**config.mk**
```make
export PLATFORM = ihp-sg13g2
export DESIGN_NAME = gpr_sb
export DESIGN_NICKNAME = d
export VERILOG_FILES = /design/src/rtl/gpr_sb.sv
export SDC_FILE = /design/constraint.sdc
export NUM_CORES = 2
export LEC_CHECK = 0
export ABC_CLOCK_PERIOD_IN_PS = 3880
export BUFFER_PORTS_ARGS = -buffer_cell sg13g2_buf_4
export CORE_AREA = 20 20 561 456
export DETAILED_ROUTE_END_ITERATION = 7
export DIE_AREA = 0 0 581 476
export PLACE_DENSITY = 0.7
export SYNTH_ARGS = -nofsm -noshare
export SYNTH_HDL_FRONTEND = slang
export SYNTH_SLANG_ARGS = --single-unit
```
**constraint.sdc**
```tcl
create_clock -name clk -period 3.88 [get_ports clk]
set_clock_uncertainty 0.05 [all_clocks]
set_input_delay 0.582 -clock clk [delete_from_list [all_inputs] [get_ports clk]]
set_output_delay 0.582 -clock clk [all_outputs]
set_load 0.005 [all_outputs]
```
**src/rtl/gpr_sb.sv**
```systemverilog
// Register file with two write ports, two bypassed read ports and a
// per-register pending scoreboard used to track in-flight producers.
module gpr_sb #(
    parameter int DW       = 32,
    parameter int AW       = 5,
    parameter int ZERO_REG = 1
) (
    input  logic          clk,
    input  logic          reset_n,
    input  logic [AW-1:0] ra1,
    input  logic [AW-1:0] ra2,
    output logic [DW-1:0] rd1,
    output logic [DW-1:0] rd2,
    input  logic          we0,
    input  logic [AW-1:0] wa0,
    input  logic [DW-1:0] wd0,
    input  logic          we1,
    input  logic [AW-1:0] wa1,
    input  logic [DW-1:0] wd1,
    input  logic          issue,
    input  logic [AW-1:0] issue_a,
    input  logic          flush,
    output logic          pend1,
    output logic          pend2,
    output logic [AW:0]   pend_cnt
);

    localparam int NREG = 2 ** AW;

    logic [DW-1:0]   regs_q [NREG];
    logic [DW-1:0]   regs_d [NREG];
    logic [NREG-1:0] pend_q;
    logic [NREG-1:0] pend_d;
    logic [AW:0]     pend_cnt_q;
    logic [AW:0]     pend_cnt_d;
    logic [NREG-1:0] clr_vec;
    logic [NREG-1:0] set_vec;

    logic zero1;
    logic zero2;
    logic hit0_1;
    logic hit1_1;
    logic hit0_2;
    logic hit1_2;

    // Port 1 is applied last so it wins a same-address collision.
    always_comb begin
        regs_d = regs_q;
        if (we0) begin
            regs_d[wa0] = wd0;
        end
        if (we1) begin
            regs_d[wa1] = wd1;
        end
        if (ZERO_REG != 0) begin
            regs_d[0] = '0;
        end
    end

    always_comb begin
        clr_vec = '0;
        set_vec = '0;
        if (we0) begin
            clr_vec[wa0] = 1'b1;
        end
        if (we1) begin
            clr_vec[wa1] = 1'b1;
        end
        if (issue) begin
            set_vec[issue_a] = 1'b1;
        end
        // Set is OR-ed after the clear so issue beats a same-cycle writeback.
        pend_d = flush ? '0 : ((pend_q & ~clr_vec) | set_vec);
        if (ZERO_REG != 0) begin
            pend_d[0] = 1'b0;
        end
        pend_cnt_d = '0;
        for (int i = 0; i < NREG; i++) begin
            pend_cnt_d = pend_cnt_d + (AW+1)'(pend_d[i]);
        end
    end

    always_comb begin
        zero1  = (ZERO_REG != 0) && (ra1 == '0);
        zero2  = (ZERO_REG != 0) && (ra2 == '0);
        hit0_1 = we0 && (wa0 == ra1);
        hit1_1 = we1 && (wa1 == ra1);
        hit0_2 = we0 && (wa0 == ra2);
        hit1_2 = we1 && (wa1 == ra2);

        rd1 = regs_q[ra1];
        if (zero1) begin
            rd1 = '0;
        end else if (hit1_1) begin
            rd1 = wd1;
        end else if (hit0_1) begin
            rd1 = wd0;
        end

        rd2 = regs_q[ra2];
        if (zero2) begin
            rd2 = '0;
        end else if (hit1_2) begin
            rd2 = wd1;
        end else if (hit0_2) begin
            rd2 = wd0;
        end

        pend1 = pend_q[ra1] && !hit0_1 && !hit1_1 && !zero1;
        pend2 = pend_q[ra2] && !hit0_2 && !hit1_2 && !zero2;
    end

    always_ff @(posedge clk or negedge reset_n) begin
        if (!reset_n) begin
            for (int i = 0; i < NREG; i++) begin
                regs_q[i] <= '0;
            end
            pend_q     <= '0;
            pend_cnt_q <= '0;
        end else begin
            regs_q     <= regs_d;
            pend_q     <= pend_d;
            pend_cnt_q <= pend_cnt_d;
        end
    end

    assign pend_cnt = pend_cnt_q;

endmodule

```
==> flow_summary.json <==
{
  "yosysTopAreaCell": "dfrbpq_1",
  "finalMaxSlewViolations": 0,
  "hold_buffers": 0,
  "synth.avg_cell_area_um2": 19.4,
  "slew_headroom_pct": 50.4,
  "startpoint_type": "input pin",
  "syn_inst": 6580,
  "design.core.area_um2": 233000,
  "worstSetupEndpointType": "flip-flop",
  "ys_seq_area_share_pct": 39.4,
  "synthTopCellsByCount": "1252 x mux2_1, 1028 x dfrbpq_1, 845 x buf_1",
  "yosysMostFrequentCell": "mux2_1",
  "path_class": "in -> reg",
  "start_util_pct": 54.9,
  "placed_area_um2": 132000,
  "setup_viol": 0,
  "place.gp.congestion": 0.571,
  "worst_pin_slew_ps": 1240,
  "fill_cells": 11300,
  "ys_types": 39,
  "dp_cells": 7038,
  "cts_setup_buffers": 0,
  "violations": "fanout limit",
  "drtIter0Drc": 5154,
  "post-route-util_pct": 60.1,
  "cts-buffers-inserted": 178,
  "cts.sinks": 1028,
  "cp_cell_sequence": "buf_4 > buf_1 > nor2b_1 > nand3_1 > and3_1 > a221oi_1 > or4_1 > nand4_1 > and4_1 > nor4_2 > xor2_1 > nor4_1 > nor4_2 > nand3_1 > nand3_1 > nand4_1 > and2_1 > a221oi_1",
  "worstSkewPairLatency_ps": 430,
  "max_stage_delay_ps": 330,
  "power.density_nw_per_um2": 261,
  "die_area_um2": 277000,
  "fp.dieH_um": 476,
  "routedWlPerCell_um": 50.5,
  "cts_tree": "built",
  "ant_nets": 0,
  "syn_area_um2": 128000,
  "synth_top_area_share_pct": 39.4,
  "htreeDepth": 5,
  "hpwlAfterDp_mm": 279,
  "ctsLongestPathBuffers": 4,
  "max_cap_viol_count": 0,
  "drv_fanout": 3,
  "wl_metal2_mm": 164,
  "min_period_ps": 3700,
  "cp.required_ps": 4120,
  "grt_pass1_wl_mm": 510,
  "ys_top_cells_by_area": "dfrbpq_1 39%, mux2_1 18%, mux4_1 18%, buf_1 4.8%, a21oi_1 4.7%",
  "cp_slowest_cell": "nand3_1",
  "crit_fanout": 7,
  "grt_max_degree": 17,
  "first_pass_iters": 5,
  "wl_metal4_mm": 32.9,
  "taps": 0,
  "cts_root_buf": "buf_16",
  "crit_buf_inv": 2,
  "layout.cells.non_filler": 7225,
  "status": "complete, but fails checks",
  "setup_tns_ps": 0,
  "yosysWarnings": 1,
  "min_period_over_period_pct": 95.3,
  "max_freq_mhz": 270,
  "route.detailed.drc": 0,
  "metal3WireLength_mm": 166,
  "synthesis.nets": 6675,
  "port_buffers": 165,
  "grt_setup_unrepaired": "no",
  "vdd_drop_max_mv": 7.89,
  "cts_resized": 0,
  "ys_seq_elements": 1028,
  "finalPower_mw": 36.5,
  "cp.arrival_ps": 3940,
  "vias": 58600,
  "via_per_inst": 8.10,
  "p_leak_nw": 6860,
  "antenna_found_initial": 3,
  "final_layout_size_suffix_gt1_share_pct": 6.61,
  "synth_ff_type": "dfrbpq_1",
  "fp-row-count": 114,
  "fin_area_um2": 140000,
  "overflow": 0,
  "grt_pass1_vias": 56900,
  "critPathMostFrequentCell": "nand3_1",
  "hold_viol_final": 0,
  "fp.dieW_um": 581,
  "clk_pin_slew_ps": 30,
  "grt_usage_pct": 16.4,
  "area_delta_synth_final_pct": 9.45,
  "routed_wl_mm": 365,
  "cpLargestDelayFamily": "simple AND/OR/NAND/NOR gates",
  "io_pins": 167,
  "nets": 7313,
  "min_path_type": "in -> reg"
}
-- registers in the layout, summed over array words and instances (netlist names) --
signal and count:
pend_cnt 5, pend_q 31, regs_q 992
-- stage by stage --
| stage | setup slack (ps) | hold slack [ps] |
|---|---|---|
| floorplan | 495 | 268 |
| global placement | -79.3 | 280 |
| detailed placement | -117 | 288 |
| CTS | 429 | 137 |
| global route | 34.2 | 168 |
| finish | 181 | 288 |
-- worst min-delay path: cells and delay by family --
family | cells | cell delay [ps]
buf+inv | 1 | 80
simple gates | 1 | 40
compound gates | 1 | 40
-- path summary, 6_finish.rpt --
| path | start | endpoint | slack (ps) | cells after the start |
|---|---|---|---|---|
| setup / recovery | wa0[0] | pend_cnt[4]$_DFF_PN0_ | 180 | 18 |
| hold reg to reg | regs_q[541]$_DFFE_PN0P_ | regs_q[541]$_DFFE_PN0P_ | 290 | 2 |
| hold / removal | wd1[22] | regs_q[54]$_DFFE_PN0P_ | 290 | 3 |
| setup reg to reg | pend_q[31]$_DFF_PN0_ | pend_cnt[4]$_DFF_PN0_ | 700 | 16 |
| max in group asynchronous | reset_n | regs_q[210]$_DFFE_PN0P_ | 2190 | 6 |
| min in group asynchronous | reset_n | regs_q[960]$_DFFE_PN0P_ | 420 | 1 |
-- placed cells by master (no fill, tap or decap), types with 16 or more instances in the layout --
cell / count
xor2_1: 26
nand2_1: 360
buf_16: 180
a22oi_1: 77
a21oi_1: 657
nor3_1: 33
nand2b_1: 85
nand3_1: 67
dfrbpq_1: 1028
and3_1: 20
o21ai_1: 402
mux2_1: 1252
nor2_1: 337
mux4_1: 591
a221oi_1: 20
nand4_1: 16
inv_1: 81
buf_2: 84
buf_4: 173
xnor2_1: 29
nor2b_1: 219
buf_1: 1157
and2_1: 218
-- per-layer routing --
metal   vias to the layer above  global-route usage [%]  part of all wire, %
Metal3                     3375                    27.0                   46
Metal5                        -                   0.175                 0.55
Metal4                      173                    2.25                  9.0
Metal2                    28600                    37.1                   45
Metal1                    26400                       -                    -
-- area by class of cell --
| cell class | instances | area, um2 | area share [%] |
|---|---|---|---|
| clock inverters | 1 | 10.9 | 0.00777 |
| clock buffers | 179 | 8120 | 5.80 |
| inverters | 81 | 441 | 0.315 |
| flip-flops and latches | 1028 | 50400 | 36.0 |
| diodes | 7 | 38.1 | 0.0272 |
| repair buffers | 1427 | 12000 | 8.57 |
| tie cells | 1 | 7.26 | 0.00518 |
| multi-input cells | 4501 | 69000 | 49.3 |
-- cells by family after synthesis --
kind of cell,after synthesis,synth area share [%]
and+or+nand+nor,1430,9.43
muxes,1843,35.4
xor gates and xnor gates,55,0.624
other,1,0.00567
AOI/OAI and AO/OA,1173,8.56
DFF,1028,39.4
buffers and inverters,1050,6.66
-- power breakdown --
| group | internal (mW) | switching, mW | total (mW) |
|---|---|---|---|
| Clock | 6.72 | 3.52 | 10.2 |
| Sequential | 17.8 | 1.42 | 19.2 |
| Combinational | 4.29 | 2.74 | 7.03 |
| Total | 28.8 | 7.68 | 36.5 |
Power figures use the tool's default switching activity.
